### config.mk
export PLATFORM = ihp-sg13g2
export DESIGN_NAME = mdu_iter
export DESIGN_NICKNAME = d
export VERILOG_FILES = /design/src/rtl/mdu_pkg.sv /design/src/rtl/mdu_iter_step.sv /design/src/rtl/mdu_iter.sv
export SDC_FILE = /design/constraint.sdc
export NUM_CORES = 1
export LEC_CHECK = 0
export ABC_AREA = 1
export BUFFER_PORTS_ARGS = -buffer_cell sg13g2_buf_2
export CAP_MARGIN = 15
export CELL_PAD_IN_SITES_DETAIL_PLACEMENT = 2
export CELL_PAD_IN_SITES_GLOBAL_PLACEMENT = 2
export CORE_ASPECT_RATIO = 0.6
export CORE_MARGIN = 20
export CORE_UTILIZATION = 34
export CTS_CLUSTER_DIAMETER = 60
export CTS_CLUSTER_SIZE = 7
export DETAILED_ROUTE_END_ITERATION = 6
export PLACE_DENSITY = 0.86
export SETUP_SLACK_MARGIN = 0.02
export SKIP_LAST_GASP = 1
export SLEW_MARGIN = 20
export SYNTH_ARGS = -nofsm -noshare
export SYNTH_HDL_FRONTEND = slang
export SYNTH_HIERARCHICAL = 1
export SYNTH_SLANG_ARGS = --single-unit
### constraint.sdc
create_clock -name clk -period 2.7 [get_ports clk]
set_clock_uncertainty 0.2 [all_clocks]
set_input_delay 0.54 -clock clk [delete_from_list [all_inputs] [get_ports clk]]
set_output_delay 0.54 -clock clk [all_outputs]
set_load 0.03 [all_outputs]
### src/rtl/mdu_pkg.sv
// ============================================================================
// mdu_pkg: op/state encodings and divide corner-case constants for mdu_iter.
// Rev 1.0
// ============================================================================
`default_nettype none

package mdu_pkg;

  localparam int MDU_MAX_W = 64;

  typedef enum logic [2:0] {
    OP_MULTU = 3'b000,
    OP_MULT  = 3'b001,
    OP_DIVU  = 3'b010,
    OP_DIV   = 3'b011,
    OP_MADDU = 3'b100,
    OP_MADD  = 3'b101,
    OP_MSUBU = 3'b110,
    OP_MSUB  = 3'b111
  } mdu_op_e;

  typedef enum logic [1:0] {
    ST_IDLE = 2'd0,
    ST_CALC = 2'd1,
    ST_FIX  = 2'd2
  } mdu_state_e;

  function automatic logic is_div_op(input mdu_op_e op);
    return (op == OP_DIVU) || (op == OP_DIV);
  endfunction

  // LO after a divide by zero; callers truncate to their width.
  function automatic logic [MDU_MAX_W-1:0] div_zero_lo();
    return '1;
  endfunction

  // HI after the signed most-negative / -1 overflow.
  function automatic logic [MDU_MAX_W-1:0] div_ovf_hi();
    return '0;
  endfunction

endpackage

`default_nettype wire

### src/rtl/mdu_iter_step.sv
// ============================================================================
// mdu_iter_step: one radix-2 step (shift-add multiply or restoring divide).
// Rev 1.0
// ============================================================================
`default_nettype none

module mdu_iter_step #(
  parameter int WIDTH = 32
) (
  input  logic               i_mode_div,
  input  logic [2*WIDTH:0]   i_part,
  input  logic [WIDTH-1:0]   i_opnd,
  output logic [2*WIDTH:0]   o_part,
  output logic               o_qbit
);

  logic [WIDTH:0]   w_sum;
  logic [WIDTH:0]   w_rem_sh;
  logic [WIDTH+1:0] w_trial;

  always_comb begin
    w_sum    = i_part[2*WIDTH:WIDTH] + (i_part[0] ? {1'b0, i_opnd} : {(WIDTH+1){1'b0}});
    w_rem_sh = i_part[2*WIDTH-1:WIDTH-1];
    w_trial  = {1'b0, w_rem_sh} - {2'b00, i_opnd};
    o_qbit   = 1'b0;
    o_part   = {1'b0, w_sum, i_part[WIDTH-1:1]};
    if (i_mode_div) begin
      // Quotient bit is returned separately; the LSB slot is left clear for it.
      o_qbit = ~w_trial[WIDTH+1];
      o_part = {(o_qbit ? w_trial[WIDTH:0] : w_rem_sh), i_part[WIDTH-2:0], 1'b0};
    end
  end

endmodule

`default_nettype wire

### src/rtl/mdu_iter.sv
// ============================================================================
// mdu_iter: iterative multiply/divide unit with HI/LO; define MDU_MACC_EN
// to enable MADD/MADDU/MSUB/MSUBU accumulation.  Rev 1.0
// ============================================================================
`default_nettype none

module mdu_iter
  import mdu_pkg::*;
#(
  parameter int WIDTH = 32
) (
  input  logic             clk,
  input  logic             reset_n,
  input  logic [WIDTH-1:0] a,
  input  logic [WIDTH-1:0] b,
  input  logic             start,
  input  logic [2:0]       op,
  input  logic             cancel,
  input  logic             hi_we,
  input  logic             lo_we,
  output logic [WIDTH-1:0] hi,
  output logic [WIDTH-1:0] lo,
  output logic             busy
);

  localparam int             CW        = $clog2(WIDTH) + 1;
  localparam logic [CW-1:0]  LAST_ITER = CW'(WIDTH - 1);

  mdu_state_e         r_state;
  mdu_state_e         w_next_state;
  logic               w_load;
  logic               w_step;
  logic               w_commit;
  logic               w_wr_ok;

  logic [2*WIDTH:0]   r_part;
  logic [WIDTH-1:0]   r_opnd;
  logic [CW-1:0]      r_cnt;
  mdu_op_e            r_op;
  logic [WIDTH-1:0]   r_a;
  logic               r_b_zero;
  logic               r_ovf;
  logic               r_neg_q;
  logic               r_neg_r;
  logic [WIDTH-1:0]   r_hi;
  logic [WIDTH-1:0]   r_lo;

  mdu_op_e            w_op_in;
  logic               w_div_in;
  logic               w_a_neg;
  logic               w_b_neg;
  logic [WIDTH-1:0]   w_a_mag;
  logic [WIDTH-1:0]   w_b_mag;
  logic [2*WIDTH:0]   w_step_part;
  logic               w_qbit;

  logic [2*WIDTH-1:0] w_prod;
  logic [2*WIDTH-1:0] w_mul_res;
  logic [WIDTH-1:0]   w_quot;
  logic [WIDTH-1:0]   w_rem;
  logic [WIDTH-1:0]   w_fix_hi;
  logic [WIDTH-1:0]   w_fix_lo;

  always_ff @(posedge clk or negedge reset_n) begin
    if (!reset_n) r_state <= ST_IDLE;
    else          r_state <= w_next_state;
  end

  always_comb begin
    w_next_state = r_state;
    case (r_state)
      ST_IDLE: if (start) w_next_state = ST_CALC;
      ST_CALC: begin
        if (cancel)                  w_next_state = ST_IDLE;
        else if (r_cnt == LAST_ITER) w_next_state = ST_FIX;
      end
      ST_FIX:  w_next_state = ST_IDLE;
      default: w_next_state = ST_IDLE;
    endcase
  end

  always_comb begin
    busy     = (r_state != ST_IDLE);
    w_load   = (r_state == ST_IDLE) && start;
    w_wr_ok  = (r_state == ST_IDLE) && !start;
    w_step   = (r_state == ST_CALC) && !cancel;
    w_commit = (r_state == ST_FIX)  && !cancel;
  end

  // Signed ops iterate on magnitudes; signs are reapplied in FIX.
  always_comb begin
    w_op_in  = mdu_op_e'(op);
    w_div_in = is_div_op(w_op_in);
    w_a_neg  = op[0] & a[WIDTH-1];
    w_b_neg  = op[0] & b[WIDTH-1];
    w_a_mag  = w_a_neg ? -a : a;
    w_b_mag  = w_b_neg ? -b : b;
  end

  mdu_iter_step #(.WIDTH(WIDTH)) u_step (
    .i_mode_div (is_div_op(r_op)),
    .i_part     (r_part),
    .i_opnd     (r_opnd),
    .o_part     (w_step_part),
    .o_qbit     (w_qbit)
  );

  always_ff @(posedge clk or negedge reset_n) begin
    if (!reset_n) begin
      r_part   <= '0;
      r_opnd   <= '0;
      r_cnt    <= '0;
      r_op     <= OP_MULTU;
      r_a      <= '0;
      r_b_zero <= 1'b0;
      r_ovf    <= 1'b0;
      r_neg_q  <= 1'b0;
      r_neg_r  <= 1'b0;
    end else if (w_load) begin
      r_part   <= {{(WIDTH+1){1'b0}}, (w_div_in ? w_a_mag : w_b_mag)};
      r_opnd   <= w_div_in ? w_b_mag : w_a_mag;
      r_cnt    <= '0;
      r_op     <= w_op_in;
      r_a      <= a;
      r_b_zero <= (b == '0);
      r_ovf    <= (w_op_in == OP_DIV) && (a == {1'b1, {(WIDTH-1){1'b0}}}) && (&b);
      r_neg_q  <= w_a_neg ^ w_b_neg;
      r_neg_r  <= w_a_neg;
    end else if (w_step) begin
      r_part   <= w_step_part | {{(2*WIDTH){1'b0}}, w_qbit};
      r_cnt    <= r_cnt + 1'b1;
    end
  end

`ifdef MDU_MACC_EN
  logic [2*WIDTH-1:0] r_snap;

  always_ff @(posedge clk or negedge reset_n) begin
    if (!reset_n)    r_snap <= '0;
    else if (w_load) r_snap <= {r_hi, r_lo};
  end
`endif

  always_comb begin
    w_prod    = r_neg_q ? -r_part[2*WIDTH-1:0] : r_part[2*WIDTH-1:0];
    w_mul_res = w_prod;
`ifdef MDU_MACC_EN
    if (r_op[2]) w_mul_res = r_op[1] ? (r_snap - w_prod) : (r_snap + w_prod);
`endif
    w_quot = r_neg_q ? -r_part[WIDTH-1:0] : r_part[WIDTH-1:0];
    w_rem  = r_neg_r ? -r_part[2*WIDTH-1:WIDTH] : r_part[2*WIDTH-1:WIDTH];
    if (is_div_op(r_op)) begin
      if (r_b_zero) begin
        w_fix_hi = r_a;
        w_fix_lo = WIDTH'(div_zero_lo());
      end else if (r_ovf) begin
        w_fix_hi = WIDTH'(div_ovf_hi());
        w_fix_lo = r_a;
      end else begin
        w_fix_hi = w_rem;
        w_fix_lo = w_quot;
      end
    end else begin
      w_fix_hi = w_mul_res[2*WIDTH-1:WIDTH];
      w_fix_lo = w_mul_res[WIDTH-1:0];
    end
  end

  always_ff @(posedge clk or negedge reset_n) begin
    if (!reset_n) begin
      r_hi <= '0;
      r_lo <= '0;
    end else if (w_commit) begin
      r_hi <= w_fix_hi;
      r_lo <= w_fix_lo;
    end else if (w_wr_ok) begin
      if (hi_we) r_hi <= a;
      if (lo_we) r_lo <= a;
    end
  end

  assign hi = r_hi;
  assign lo = r_lo;

endmodule

`default_nettype wire

After elaboration in Yosys (flattened, before gate mapping) --
Index checks and enable logic that the tools add are counted.
Word-level totals: register bits after elaboration 208, input bits 73, output and inout port bits 65
Operators by class: add/subtract/negate cells 8, equality and inequality tests 10, mux-type cells 31, bitwise logic cells 5, reductions and logical operators 21
Operator list (number):
- $mux W32 | 19
- $mux W65 | 3
- $neg A32 Y32 | 4
- $or A65 B1 Y65 | 1
- $mux W64 | 1
- $neg A64 Y64 | 1
- $sub A33 B32 Y34 | 1
- $add A33 B33 Y33 | 1
- $mux W33 | 1
- $eq A32 B32 Y1 const B | 1
- $logic_not A32 Y1 | 1
- $reduce_and A32 Y1 | 1
- $eq A3 B2 Y1 const B | 4
- $mux W6 | 2
- $reduce_bool A2 Y1 | 5
- $add A6 B1 Y6 const B | 1
- $eq A6 B5 Y1 const B | 1
- $logic_and A1 B1 Y1 | 6
- $mux W2 | 3
- $reduce_and A2 Y1 | 3
- $pmux W2 S2 | 1
- $ne A3 B3 Y1 const B | 1
- $and A1 B1 Y1 | 2
- $eq A2 B1 Y1 const B | 1
- 8 further kinds | 10

Depth between registers and ports, before layout --
Gate-level depths: netlist (run 1).
word-level depth 6, mapped depth 41

By module --
Netlist (run 1), hierarchy kept.
By module, submodules not included:
- mdu_iter | times used 1, cells an instance 1975, area an instance 25349.1 um^2, seq. area each 10140.7 um^2
- mdu_iter_step | times used 1, cells an instance 823, area an instance 7183.2 um^2, seq. area each 0.0 um^2

Least setup slack after synthesis (run 1) --
OpenSTA, ideal clock, no wires.
path type register to register, start point register r_part[0], end point register r_part[63], data arrival time 2.593 ns, required time 2.370 ns, path slack -0.223 ns, stages on the path, launching flop included 38, path buffers 1, period minus slack after synthesis 2.923 ns, path through dfrbpq_1 buf_16 nand3_1 nor2_2 nor2b_2 nand2_2 nand3_1 nand2_2 nand2_2 nand2_2 nand3b_1 nand2_2 nand3_1 nand2_1 nand2_2 o21ai_1 nand2_2 nand2_2 [... 2 more ...] nand3_1 nand2_1 nand2b_2 nand2_2 nand3b_1 nand2_2 nand4_1 nand2_2 nand2_2 nand2_2 nand3_1 nand2_2 nand2_2 nand2b_2 nand3_1 nand2_1 nand2_1 o21ai_1
Between the ends: longest elaborated chain between the ends 6
Ends and longest elaborated chain:
- start, declared | line mdu_iter.sv:36 | logic [2*WIDTH:0] r_part;
- start signal, assigned | line mdu_iter.sv:120 | r_part <= {{(WIDTH+1){1'b0}}, (w_div_in ? w_a_mag : w_b_mag)};
- start signal, assigned | line mdu_iter.sv:130 | r_part <= w_step_part | {{(2*WIDTH){1'b0}}, w_qbit};
- $mux W32 | line mdu_iter_step.sv:22 | w_sum = i_part[2*WIDTH:WIDTH] + (i_part[0] ? {1'b0, i_opnd} : {(WIDTH+1){1'b0}});
- $add A33 B33 Y33 | line mdu_iter_step.sv:22
- $mux W65 | line mdu_iter_step.sv:27 | if (i_mode_div) begin
- via w_step_part[63] | line mdu_iter.sv:54 | logic [2*WIDTH:0] w_step_part;
- $or A65 B1 Y65 | line mdu_iter.sv:130
- $mux W65 | line mdu_iter.sv:129 | end else if (w_step) begin
- $mux W65 | line mdu_iter.sv:119 | end else if (w_load) begin
The timed path passes the listed nets, and every way through them passes these cells. The select of a mux whose other input is x is not followed. A chain may end at the register's enable or synchronous reset.

Worst setup path after layout (run 1) --
start point register r_opnd[1], end point register r_part[34]
Between the ends: longest elaborated chain between the ends 6
Ends and longest elaborated chain:
- start, declared | line mdu_iter.sv:37 | logic [WIDTH-1:0] r_opnd;
- start signal, assigned | line mdu_iter.sv:121 | r_opnd <= w_div_in ? w_b_mag : w_a_mag;
- $mux W32 or $sub A33 B32 Y34 (tied branches) | line mdu_iter_step.sv:22, mdu_iter_step.sv:24
- $add A33 B33 Y33 or $mux W33 (tied branches) | line mdu_iter_step.sv:22, mdu_iter_step.sv:30
- $mux W65 (*) | line mdu_iter_step.sv:27
- via w_step_part[34] | line mdu_iter.sv:54
- $or A65 B1 Y65 (*) | line mdu_iter.sv:130
- $mux W65 (*) | line mdu_iter.sv:129
- $mux W65 (*) | line mdu_iter.sv:119
The timed path passes the listed nets; every way through them passes the cells marked *. The select of a mux whose other input is x is not followed.

==> results of run 1 <==
worst paths after layout:
| path | startpoint | end | slack (ns) |
|---|---|---|---|
| min | r_cnt[2] | r_cnt[2] | 0.13 |
| max reg2reg | r_opnd[1] | r_part[34] | -2.20 |
| min reg2reg | r_cnt[2] | r_cnt[2] | 0.13 |
| min in group asynchronous | reset_n | lo[1] | 0.62 |
| max | r_opnd[1] | r_part[34] | -2.20 |
| max in group asynchronous | reset_n | hi[5] | 0.98 |
registers in the layout (all words and copies together), names as in the netlist:
signal,flops
r_part,65
hi,32
lo,32
r_a,32
r_opnd,32
r_cnt,6
r_op,2
r_state,2
r_b_zero,1
r_neg_q,1
r_neg_r,1
r_ovf,1
metal layers:
layer   global-route usage  wire length (um)  share of wire  vias to the layer above
Metal1                   -                 -              -                    11600
Metal2               0.499             89300           0.43                    15100
Metal3               0.278             78000           0.37                     3333
Metal4               0.102             40300           0.19                      186
Metal5            0.000984              1450         0.0069                        -
Yosys cell counts:
master	number	area [um^2]
nor2_1	242	1760
xnor2_1	77	1120
nand3b_1	38	483
buf_1	172	1250
nand4_1	29	316
nand2_2	52	566
a21oi_1	258	2340
a21o_1	11	140
nor2b_2	1	12.7
inv_2	2	14.5
dfrbpq_1	207	10100
a221oi_1	1	14.5
buf_4	6	87.1
o21ai_1	380	3450
nand2b_1	77	699
and2_1	6	54.4
nor2_2	5	54.4
mux2_1	18	327
buf_16	2	90.7
nand3_1	159	1440
xor2_1	18	261
inv_1	326	1770
nand2b_2	3	43.5
a22oi_1	95	1030
nand2_1	473	3430
nor3_2	9	147
and3_1	6	76.2
buf_2	12	109
nor2b_1	35	318
nor3_1	49	445
buf_8	18	425
nor4_1	11	120
layout make-up:
| type | count | area [um^2] |
|---|---|---|
| clock buffer | 61 | 2470 |
| clock inverter | 5 | 41.7 |
| fill | 6508 | 49200 |
| inverter | 328 | 1810 |
| multi-input combinational | 2053 | 19200 |
| sequential | 207 | 10200 |
| timing repair buffer | 1265 | 10600 |
logic make-up (layout without fill, tap and decap cells):
group | count (synthesis) | after routing | share of synthesized area
compound gates | 745 | 745 | 0.214
xor+xnor | 95 | 95 | 0.0424
mux | 18 | 18 | 0.0100
simple gates | 1195 | 1195 | 0.306
flops | 207 | 207 | 0.312
buf+inv | 538 | 1659 | 0.115
critical path: cells and delay by family (launching register included):
family,cells,cell delay (ns)
and+or+nand+nor,9,0.88
DFF,1,0.27
buffers and inverters,36,2.91
AOI/OAI and AO/OA,3,0.48
through the flow:
stage	power [uW]	area (um^2)	util	setup TNS (ns)	worst slack (ns)
detailed placement	14200	36400	0.389	-56.62	-0.838
floorplan	10800	32600	-	-4.20	-0.168
global route	25100	44300	0.474	-128.84	-2.16
CTS	20900	43700	0.467	-60.20	-0.826
finish	24500	44300	0.474	-122.95	-2.20
global placement	13500	36400	0.389	-31.32	-0.550
repair_timing:
action,in CTS,in global routing
gates resized for setup,85,149
endpoints found under the hold margin,0,0
pin swaps,57,73
setup buffers,640,122
gates cloned,0,0
endpoints found under the setup margin,109,128
power groups by stage:
| stage | Clock [uW] | Combinational (uW) | Sequential, uW |
|---|---|---|---|
| 2_1_floorplan | 0 | 5030 | 5790 |
| 3_5_place_dp | 0 | 8350 | 5840 |
| 3_3_place_gp | 0 | 7700 | 5790 |
| 4_1_cts | 4260 | 10800 | 5850 |
| 6_report | 4510 | 13900 | 6080 |
| 5_1_grt | 4550 | 14400 | 6110 |
==> impl_metrics.prom, run 1 <==
# TYPE chip_impl_metric gauge
chip_impl_metric{name="crit_path_largest_cell_delay",unit="ns"} 0.27
chip_impl_info{name="cpMaxStageDelayCell",value="dfrbpq_2"} 1
chip_impl_metric{name="boundaryPins",unit=""} 138
chip_impl_metric{name="routedWlPerCell",unit="um"} 53.3
chip_impl_metric{name="insertion_delay",unit="ns"} 0.30
chip_impl_metric{name="clkSinkCount",unit=""} 207
chip_impl_metric{name="grt.total_usage",unit=""} 0.211
chip_impl_metric{name="areaGrowthSynthToFinish",unit="%"} 36.2
chip_impl_metric{name="post-place-cells",unit=""} 3313
chip_impl_metric{name="clockPowerShare",unit=""} 0.184
chip_impl_info{name="cts_tree",value="built"} 1
chip_impl_metric{name="critical_path_required",unit="ns"} 2.62
chip_impl_metric{name="average_cell_area_after_synthesis",unit="um^2"} 11.6
chip_impl_metric{name="gp_congestion",unit=""} 0.552
chip_impl_metric{name="drt-vias-per-instance",unit=""} 7.71
chip_impl_metric{name="comb_power_share",unit=""} 0.568
chip_impl_metric{name="worst_ep_arrival_time",unit="ns"} 4.82
chip_impl_info{name="layout_commonest_cell",value="buf_1"} 1
chip_impl_metric{name="via_count_of_the_first_global_routing_pass",unit=""} 28900
chip_impl_metric{name="power.static_leakage",unit="uW"} 3.26
chip_impl_metric{name="syn_inst",unit=""} 2798
chip_impl_metric{name="layout_setup_ws",unit="ns"} -2.20
chip_impl_metric{name="final_layout_size_suffix_gt1_frac",unit=""} 0.136
chip_impl_metric{name="route.vias.total",unit=""} 30200
chip_impl_metric{name="synth.ff_latch_count",unit=""} 207
chip_impl_info{name="timing.critical_path.mode_cell",value="buf_1"} 1
chip_impl_metric{name="place.port_buffers",unit=""} 137
chip_impl_metric{name="worstRegToRegCells",unit=""} 48
chip_impl_metric{name="timing.hold.ws",unit="ns"} 0.127
chip_impl_info{name="grt_setup_unrepaired",value="true"} 1
chip_impl_metric{name="tapcell.inserted",unit=""} 0
chip_impl_metric{name="min_period_over_period",unit=""} 1.81
chip_impl_info{name="hp-class",value="register to register"} 1
chip_impl_metric{name="route.final.wire_length",unit="mm"} 209
chip_impl_metric{name="fp-row-count",unit=""} 62
chip_impl_metric{name="drtIter0Drc",unit=""} 3918
chip_impl_info{name="crit_path_start_kind",value="register"} 1
chip_impl_metric{name="pin_slew_with_the_least_headroom_to_its_limit",unit="ns"} 0.627
chip_impl_metric{name="power.switching_fraction",unit=""} 0.470
chip_impl_metric{name="grt_first_pass_wirelength",unit="mm"} 281
chip_impl_metric{name="synth_cell_type_count",unit=""} 32
chip_impl_metric{name="antenna_found_initial",unit=""} 0
chip_impl_metric{name="dieArea",unit="um^2"} 123000
chip_impl_metric{name="report.final.setup_viol",unit=""} 121
chip_impl_info{name="violations_in_the_final_reports",value="negative setup slack"} 1
chip_impl_metric{name="max-vdd-ir-drop",unit="V"} 0.0129
chip_impl_metric{name="globalRoute.totalOverflow",unit=""} 0
chip_impl_metric{name="drt_first_pass_iters",unit=""} 5
chip_impl_metric{name="power.density",unit="nW/um^2"} 553
chip_impl_metric{name="starting_density_of_the_core",unit=""} 0.348
chip_impl_metric{name="timing.critical_path.fanout_max",unit=""} 4
chip_impl_metric{name="timing.hold.worst_path_depth",unit=""} 2
chip_impl_metric{name="final_hold_viol_count",unit=""} 0
chip_impl_metric{name="postCtsHoldBufs",unit=""} 0
chip_impl_metric{name="final_max_slew_viol_count",unit=""} 0
chip_impl_metric{name="clkSlewWorstSetupHoldPaths",unit="ns"} 0.03
chip_impl_info{name="result_of_the_run",value="finished with violations"} 1
chip_impl_info{name="setup.worst_path.class",value="register to register"} 1
chip_impl_metric{name="finalCriticalPeriod",unit="ns"} 4.90
chip_impl_info{name="clockRootBuffer",value="buf_16"} 1
chip_impl_metric{name="die_wd",unit="um"} 439
chip_impl_metric{name="floorplan.die.height",unit="um"} 280
chip_impl_metric{name="yosysSeqAreaShare",unit=""} 0.312
chip_impl_metric{name="ctsHtreeMaxLevel",unit=""} 3
chip_impl_metric{name="diodes",unit=""} 0
chip_impl_metric{name="tritoncts.num_buffers",unit=""} 44
chip_impl_info{name="cp-end-kind",value="register"} 1
chip_impl_metric{name="detail-route-antenna-nets",unit=""} 0
chip_impl_metric{name="drcViolationCount",unit=""} 0
chip_impl_metric{name="yosys_warnings",unit=""} 4
chip_impl_info{name="final_cell_mix",value="1012 x buf_1, 403 x nand2_1, 380 x o21ai_1, 319 x inv_1, 234 x nor2_1"} 1
chip_impl_metric{name="nNetsFinal",unit=""} 3972
chip_impl_metric{name="clock_tree_buf_depth",unit=""} 3
chip_impl_metric{name="mappedNetlistArea",unit="um^2"} 32500
chip_impl_metric{name="relSlewSlack",unit=""} 0.750
chip_impl_metric{name="max_cap_violations",unit=""} 0
chip_impl_metric{name="largest_net_degree_at_the_start_of_global_routing",unit=""} 9
chip_impl_metric{name="switching_power",unit="uW"} 11500
chip_impl_metric{name="floorplan.core_area",unit="um^2"} 93500
chip_impl_metric{name="finish.cell_count_without_fillers",unit=""} 3919
chip_impl_metric{name="fmaxAchievable",unit="MHz"} 204
chip_impl_metric{name="mappedNetlistNets",unit=""} 2871
chip_impl_metric{name="pins_over_their_fanout_limit",unit=""} 0
chip_impl_metric{name="p_int",unit="uW"} 13000
chip_impl_metric{name="dp_hpwl",unit="mm"} 108
chip_impl_metric{name="seq_power_share",unit=""} 0.248
(Power assumes the default switching activity.)
==> inputs of run 2 (changes only) <==
Settings changed: TNS_END_PERCENT set to 30.
==> run 2 against run 1 <==
The run still ends with negative setup slack unresolved. Clock power shrank 18%. First-iteration DRC count shrank 31%. Non-clock buffer count shrank 328. Sequential cell count is the same. Fmax grew 23%. Critical path depth shrank 4. Combinational power shrank 19%. Setup slack gained 0.92 ns.
==> impl_metrics.prom, run 2 (synthesized netlist as in run 1, its figures left out) <==
# TYPE chip_impl_metric gauge
chip_impl_metric{name="postCtsHoldBufs",unit=""} 0
chip_impl_metric{name="final_layout_size_suffix_gt1_frac",unit=""} 0.122
chip_impl_metric{name="pre_cts_ws",unit="ns"} -0.847
chip_impl_metric{name="pin_slew_with_the_least_headroom_to_its_limit",unit="ns"} 0.619
chip_impl_metric{name="starting_density_of_the_core",unit=""} 0.348
chip_impl_metric{name="boundaryPins",unit=""} 138
chip_impl_metric{name="route.final.wire_length",unit="mm"} 168
chip_impl_metric{name="globalRoute.totalOverflow",unit=""} 0
chip_impl_info{name="cpMaxStageDelayCell",value="dfrbpq_2"} 1
chip_impl_metric{name="floorplan.die.height",unit="um"} 280
chip_impl_metric{name="critical_path_required",unit="ns"} 2.65
chip_impl_metric{name="fp-row-count",unit=""} 62
chip_impl_info{name="violations_in_the_final_reports",value="negative setup slack"} 1
chip_impl_metric{name="die_wd",unit="um"} 439
chip_impl_metric{name="drt-vias-per-instance",unit=""} 7.42
chip_impl_metric{name="crit_path_largest_cell_delay",unit="ns"} 0.22
chip_impl_info{name="timing.critical_path.mode_cell",value="nand2_2"} 1
chip_impl_metric{name="final_hold_viol_count",unit=""} 0
chip_impl_metric{name="routedWlPerCell",unit="um"} 46.9
chip_impl_info{name="crit_path_start_kind",value="register"} 1
chip_impl_metric{name="report.final.setup_viol",unit=""} 117
chip_impl_metric{name="nNetsFinal",unit=""} 3641
chip_impl_metric{name="areaGrowthSynthToFinish",unit="%"} 25.7
chip_impl_metric{name="max-vdd-ir-drop",unit="V"} 0.0191
chip_impl_metric{name="power.density",unit="nW/um^2"} 512
chip_impl_info{name="result_of_the_run",value="finished with violations"} 1
chip_impl_metric{name="largest_net_degree_at_the_start_of_global_routing",unit=""} 9
chip_impl_info{name="cp-end-kind",value="register"} 1
chip_impl_metric{name="tapcell.inserted",unit=""} 0
chip_impl_info{name="grt_setup_unrepaired",value="true"} 1
chip_impl_metric{name="insertion_delay",unit="ns"} 0.29
chip_impl_info{name="max_flop_register",value="r_part"} 1
chip_impl_metric{name="wl_metal2",unit="mm"} 77.7
chip_impl_metric{name="place.port_buffers",unit=""} 137
chip_impl_info{name="hp-class",value="register to register"} 1
chip_impl_metric{name="ctsHtreeMaxLevel",unit=""} 3
chip_impl_metric{name="largest_register_ff_count",unit=""} 65
chip_impl_metric{name="drtIter0Drc",unit=""} 2708
chip_impl_metric{name="timing.critical_path.fanout_max",unit=""} 7
chip_impl_metric{name="drt_first_pass_iters",unit=""} 5
chip_impl_metric{name="clkSinkCount",unit=""} 207
chip_impl_metric{name="gp_congestion",unit=""} 0.579
chip_impl_metric{name="dp_hpwl",unit="mm"} 108
chip_impl_metric{name="finalPower",unit="uW"} 21000
chip_impl_metric{name="fmaxAchievable",unit="MHz"} 251
chip_impl_metric{name="route.vias.total",unit=""} 26500
chip_impl_metric{name="wl_metal4",unit="mm"} 21.8
chip_impl_metric{name="clkSlewWorstSetupHoldPaths",unit="ns"} 0.04
chip_impl_info{name="layout_commonest_cell",value="buf_1"} 1
chip_impl_metric{name="pins_over_their_fanout_limit",unit=""} 0
chip_impl_metric{name="relSlewSlack",unit=""} 0.753
chip_impl_metric{name="tritoncts.num_buffers",unit=""} 41
chip_impl_metric{name="via_count_of_the_first_global_routing_pass",unit=""} 25400
chip_impl_info{name="setup.worst_path.class",value="register to register"} 1
chip_impl_metric{name="grt.total_usage",unit=""} 0.163
chip_impl_metric{name="antenna_found_initial",unit=""} 1
chip_impl_metric{name="grt_first_pass_wirelength",unit="mm"} 225
chip_impl_metric{name="worst_ep_arrival_time",unit="ns"} 3.93
chip_impl_metric{name="finalCriticalPeriod",unit="ns"} 3.98
chip_impl_metric{name="final_max_slew_viol_count",unit=""} 0
chip_impl_metric{name="clock_tree_buf_depth",unit=""} 3
chip_impl_metric{name="floorplan.core_area",unit="um^2"} 93500
chip_impl_info{name="clockRootBuffer",value="buf_16"} 1
chip_impl_metric{name="layout_setup_ws",unit="ns"} -1.28
chip_impl_info{name="cts_tree",value="built"} 1
chip_impl_info{name="final_cell_mix",value="708 x buf_1, 422 x nand2_1, 380 x o21ai_1, 325 x inv_1, 238 x nor2_1"} 1
chip_impl_metric{name="power.static_leakage",unit="uW"} 3.43
chip_impl_metric{name="min_period_over_period",unit=""} 1.48
chip_impl_metric{name="diodes",unit=""} 0
chip_impl_metric{name="setup-tns-final",unit="ns"} -90.72
chip_impl_metric{name="detail-route-antenna-nets",unit=""} 0
chip_impl_metric{name="routed-wl-metal3",unit="mm"} 67.1
chip_impl_metric{name="drcViolationCount",unit=""} 0
chip_impl_metric{name="dieArea",unit="um^2"} 123000
chip_impl_metric{name="max_cap_violations",unit=""} 0
-- run 2: changes by cell type in the layout (fill, tap and decap cells not counted), sizes merged --
cell | previous run | this run
buf | 1326 | 984
inv | 333 | 332
-- run 2: layout make-up --
class / count / area [um^2]
Sequential cell: 207 / 10100
Timing Repair Buffer: 937 / 7980
Inverter: 328 / 1790
Clock buffer: 47 / 1970
Multi-Input combinational cell: 2053 / 19000
Fill cell: 6650 / 52600
Clock inverter: 4 / 25.4
-- run 2: critical path, delay by kind of cell, from the launching register on --
family	cells	cell delay [ns]
and+or+nand+nor	34	2.57
buffers and inverters	6	0.52
AOI/OAI and AO/OA	4	0.32
DFF	1	0.22
-- run 2: stage by stage --
stage               instance area (um^2)  std cells  hold slack [ns]  utilization
floorplan                          32600       2798           0.0761            -
global placement                   36400       3314           0.0831        0.390
detailed placement                 36400       3314            0.117        0.390
CTS                                40000       3559            0.127        0.428
global route                       40900       3576            0.145        0.437
finish                             40900       3576            0.130        0.437
-- run 2: metal layers --
| layer | part of all wire | up-vias | global-route usage |
|---|---|---|---|
| Metal5 | 0.0074 | - | 0.00109 |
| Metal4 | 0.13 | 64 | 0.0331 |
| Metal3 | 0.40 | 2196 | 0.237 |
| Metal2 | 0.46 | 13400 | 0.401 |
| Metal1 | - | 10900 | - |
-- run 2: final timing paths --
check	from	cells after the start	slack [ns]	endpoint
max in group asynchronous	reset_n	3	1.13	r_part[42]
max reg2reg	r_opnd[1]	44	-1.28	r_part[41]
min in group asynchronous	reset_n	2	0.53	r_part[18]
max	r_opnd[1]	44	-1.28	r_part[41]
min reg2reg	r_op[2]	1	0.13	r_op[2]
min	r_op[2]	1	0.13	r_op[2]
-- run 2: what timing repair did --
action	in CTS	in global routing
cloned	0	0
pin swaps	10	37
setup endpoints to repair	111	117
setup buffers	195	74
gates resized for setup	37	97
hold endpoints to repair	0	0
-- run 2: where the power goes --
group | internal, uW | total, uW | switching (uW)
Clock | 2340 | 3710 | 1370
Sequential | 5250 | 5940 | 696
Combinational | 3910 | 11300 | 7390
==> inputs of run 3 (changes only) <==
Settings changed: ABC_AREA 1 to unset, CORE_UTILIZATION 34 to 36.
==> run 3 against run 2 <==
The run still ends with negative setup slack unresolved. Die area up 7.7%. Worst hold slack better by 0.0046 ns. Critical path depth down 21. Synthesized cell count up 2.1%. Combinational power down 9%. Clock-buffer cell count up 5. Sequential share of layout area down 1.2 points. Fmax up 15%. Largest power group unchanged.
==> impl_metrics.prom, run 3 <==
# TYPE chip_impl_metric gauge
chip_impl_info{name="r2r-start",value="r_opnd[2]"} 1
chip_impl_metric{name="finalCriticalPeriod",unit="ns"} 3.46
chip_impl_metric{name="floorplan.core_area",unit="um^2"} 102000
chip_impl_metric{name="average_cell_area_after_synthesis",unit="um^2"} 13.1
chip_impl_metric{name="insertion_delay",unit="ns"} 0.30
chip_impl_info{name="crit_path_start_kind",value="register"} 1
chip_impl_metric{name="dieArea",unit="um^2"} 132000
chip_impl_metric{name="ctsHtreeMaxLevel",unit=""} 3
chip_impl_metric{name="tapcell.inserted",unit=""} 0
chip_impl_info{name="synth_common_cells",value="290 x o21ai_1, 241 x nand2_1, 236 x buf_1"} 1
chip_impl_metric{name="top_area_cell_type_share_of_the_netlist_area",unit=""} 0.271
chip_impl_info{name="cell_type_with_the_highest_aggregate_area_in_the_netlist",value="dfrbpq_1"} 1
chip_impl_metric{name="timing.critical_path.fanout_max",unit=""} 5
chip_impl_metric{name="power.density",unit="nW/um^2"} 477
chip_impl_info{name="setup.worst_path.class",value="register to register"} 1
chip_impl_info{name="max_flop_register",value="r_part"} 1
chip_impl_metric{name="syn_inst",unit=""} 2856
chip_impl_metric{name="power.switching_fraction",unit=""} 0.434
chip_impl_metric{name="comb_power_share",unit=""} 0.500
chip_impl_info{name="ys_top_cells_by_area",value="dfrbpq_1 27%, o21ai_1 7.0%, mux2_1 6.7%, xnor2_1 5.6%, nand2_1 4.7%"} 1
chip_impl_metric{name="floorplan.die.height",unit="um"} 290
chip_impl_metric{name="grt_first_pass_wirelength",unit="mm"} 243
chip_impl_metric{name="routed-wl-metal3",unit="mm"} 80.7
chip_impl_info{name="layout_commonest_cell",value="buf_1"} 1
chip_impl_metric{name="layout_setup_ws",unit="ns"} -0.761
chip_impl_metric{name="areaGrowthSynthToFinish",unit="%"} 14.9
chip_impl_metric{name="via_count_of_the_first_global_routing_pass",unit=""} 25900
chip_impl_metric{name="die_wd",unit="um"} 456
chip_impl_info{name="worstReg2RegEnd",value="r_part[32]"} 1
chip_impl_info{name="clockRootBuffer",value="buf_16"} 1
chip_impl_metric{name="route.vias.total",unit=""} 27100
chip_impl_metric{name="largest_net_degree_at_the_start_of_global_routing",unit=""} 9
chip_impl_info{name="critPathCapture",value="r_part[32]"} 1
chip_impl_metric{name="clkSlewWorstSetupHoldPaths",unit="ns"} 0.03
chip_impl_metric{name="wl_metal4",unit="mm"} 18.9
chip_impl_metric{name="p_int",unit="uW"} 11600
chip_impl_metric{name="gp_congestion",unit=""} 0.588
chip_impl_metric{name="drt-vias-per-instance",unit=""} 8.07
chip_impl_metric{name="drtIter0Drc",unit=""} 2933
chip_impl_info{name="synth_most_common_cell",value="o21ai_1"} 1
chip_impl_metric{name="rrSetupSlack",unit="ns"} -0.76
chip_impl_info{name="cts_tree",value="built"} 1
chip_impl_metric{name="antenna_found_initial",unit=""} 0
chip_impl_info{name="result_of_the_run",value="finished with violations"} 1
chip_impl_metric{name="tritoncts.num_buffers",unit=""} 42
chip_impl_metric{name="place.port_buffers",unit=""} 137
chip_impl_metric{name="switching_power",unit="uW"} 8900
chip_impl_metric{name="post_route_core_utilization",unit=""} 0.421
chip_impl_metric{name="mappedNetlistNets",unit=""} 2929
chip_impl_metric{name="relSlewSlack",unit=""} 0.622
chip_impl_metric{name="route.final.wire_length",unit="mm"} 177
chip_impl_metric{name="grt.total_usage",unit=""} 0.166
chip_impl_metric{name="synth_cell_type_count",unit=""} 43
chip_impl_metric{name="yosysSeqAreaShare",unit=""} 0.271
chip_impl_metric{name="yosys_warnings",unit=""} 4
chip_impl_metric{name="drcViolationCount",unit=""} 0
chip_impl_metric{name="finalPower",unit="uW"} 20500
chip_impl_info{name="worstSetupStartpoint",value="r_opnd[2]"} 1
chip_impl_metric{name="fmaxAchievable",unit="MHz"} 289
chip_impl_metric{name="fp-row-count",unit=""} 65
chip_impl_metric{name="pins_over_their_fanout_limit",unit=""} 0
chip_impl_metric{name="starting_density_of_the_core",unit=""} 0.366
chip_impl_metric{name="clock_tree_buf_depth",unit=""} 3
chip_impl_info{name="grt_setup_unrepaired",value="true"} 1
chip_impl_metric{name="clkSinkCount",unit=""} 207
chip_impl_info{name="hp-class",value="register to register"} 1
chip_impl_metric{name="routedWlPerCell",unit="um"} 52.6
chip_impl_metric{name="diodes",unit=""} 0
chip_impl_metric{name="pin_slew_with_the_least_headroom_to_its_limit",unit="ns"} 0.949
chip_impl_metric{name="seq_power_share",unit=""} 0.299
chip_impl_metric{name="wl_metal2",unit="mm"} 74.2
chip_impl_metric{name="nNetsFinal",unit=""} 3421
chip_impl_info{name="ys.flop_type",value="dfrbpq_1"} 1
chip_impl_metric{name="detail-route-antenna-nets",unit=""} 0
chip_impl_info{name="cpMaxStageDelayCell",value="dfrbpq_1"} 1
chip_impl_metric{name="final_max_slew_viol_count",unit=""} 0
chip_impl_metric{name="max_cap_violations",unit=""} 0
chip_impl_metric{name="final_layout_size_suffix_gt1_frac",unit=""} 0.120
chip_impl_metric{name="largest_register_ff_count",unit=""} 65
chip_impl_info{name="cp-end-kind",value="register"} 1
chip_impl_metric{name="mappedNetlistArea",unit="um^2"} 37400
chip_impl_metric{name="critical_path_required",unit="ns"} 2.67
chip_impl_metric{name="dp_hpwl",unit="mm"} 127
chip_impl_metric{name="globalRoute.totalOverflow",unit=""} 0
chip_impl_metric{name="worstRegToRegCells",unit=""} 23
chip_impl_metric{name="final_hold_viol_count",unit=""} 0
chip_impl_metric{name="max-vdd-ir-drop",unit="V"} 0.0119
chip_impl_metric{name="synth.ff_latch_count",unit=""} 207
chip_impl_metric{name="crit_path_largest_cell_delay",unit="ns"} 0.23
chip_impl_metric{name="drt_first_pass_iters",unit=""} 7
chip_impl_metric{name="power.static_leakage",unit="uW"} 3.88
chip_impl_metric{name="boundaryPins",unit=""} 138
chip_impl_metric{name="report.final.setup_viol",unit=""} 34
chip_impl_metric{name="worst_ep_arrival_time",unit="ns"} 3.43
chip_impl_info{name="violations_in_the_final_reports",value="negative setup slack"} 1
chip_impl_info{name="worstPathCellList",value="inv_1 > buf_1 > nor2_1 > o21ai_1 > buf_1 > o21ai_1 > nand4_1 > buf_2 > nand4_1 > buf_2 > buf_1 > a22oi_1 > a21oi_2 > a221oi_1 > nor4_2 > buf_2 > nor2_2 > buf_8 > nand3_1 > a21oi_2 > a21oi_1 > a22oi_1 > inv_2"} 1
chip_impl_info{name="final_cell_mix",value="606 x buf_1, 290 x o21ai_1, 234 x nand2_1, 228 x nor2_1, 198 x buf_2"} 1
chip_impl_metric{name="min_period_over_period",unit=""} 1.28
chip_impl_metric{name="clockPowerShare",unit=""} 0.201
## run 3: changes by cell type after synthesis, moves of 64 or more
cell,change
nand2_1,-232
inv_1,-198
mux2_1,+120
o21ai_1,-90
a221oi_1,+89
a21oi_1,-81
xnor2_1,+68
buf_2,+67
nand3_1,-67
and2_1,+66
buf_1,+64
## run 3: power by group through the flow
stage | clock [uW] | combinational, uW | sequential (uW)
floorplan | 0 | 5770 | 5780
global placement | 0 | 8110 | 5950
detailed placement | 0 | 8700 | 6020
CTS | 4010 | 9340 | 6040
global route | 4200 | 10700 | 6170
finish | 4130 | 10300 | 6130
## run 3: timing repair
item / in CTS / in global routing
pin swaps: 64 / 32
hold buffers: 0 / 0
setup endpoints to repair: 34 / 34
gates resized for setup: 61 / 28
setup buffers: 93 / 27
## run 3: logic make-up after synthesis
group | count (synthesis) | share of synthesized area
buffers and inverters | 504 | 0.117
AND/OR/NAND/NOR | 1142 | 0.286
flip-flops | 207 | 0.271
multiplexers | 139 | 0.0674
XOR/XNOR | 206 | 0.0799
AO/OA/AOI/OAI | 658 | 0.179
## run 3: worst min-delay path by stage
| stage | end | cells after the start | startpoint | slack (ns) |
|---|---|---|---|---|
| 2_1_floorplan | r_opnd[6] | 2 | r_opnd[6] | 0.06 |
| 3_3_place_gp | r_state[1] | 1 | r_cnt[5] | 0.08 |
| 3_5_place_dp | r_a[27] | 2 | r_a[27] | 0.10 |
| 4_1_cts | r_state[1] | 1 | r_cnt[5] | 0.12 |
| 5_1_grt | r_a[13] | 2 | r_a[13] | 0.14 |
| 6_report | r_a[13] | 2 | r_a[13] | 0.14 |
## run 3: worst max-delay path, delay by kind of cell (launching register included)
family	cells	cell delay (ns)
AOI/OAI and AO/OA	8	1.08
and+or+nand+nor	6	0.72
buffers and inverters	9	1.07
DFF	1	0.23
## run 3: routing by layer
metal	GRT usage	vias up	part of all wire
Metal1	-	11100	-
Metal2	0.366	13600	0.42
Metal3	0.275	2300	0.46
Metal4	0.0226	167	0.11
Metal5	0.00742	-	0.018
## run 3: stage by stage
stage	setup TNS [ns]	area [um^2]	std cells	hold slack (ns)	worst slack, ns
final	-21.89	43000	3362	0.135	-0.761
after global routing	-24.39	43000	3362	0.145	-0.838
after CTS	-7.08	42800	3343	0.120	-0.270
after detailed placement	-10.53	39400	3192	0.104	-0.505
after global placement	-5.18	39400	3192	0.0775	-0.295
after floorplan	0	37400	2856	0.0603	0.0267
## run 3: cell type report
| cell class | instances | area (um^2) |
|---|---|---|
| repair buffers | 821 | 6560 |
| fillers | 6992 | 59200 |
| flip-flops and latches | 207 | 10200 |
| multi-input cells | 2145 | 23200 |
| clock inverters | 6 | 39.9 |
| inverters | 131 | 733 |
| clock buffers | 52 | 2290 |
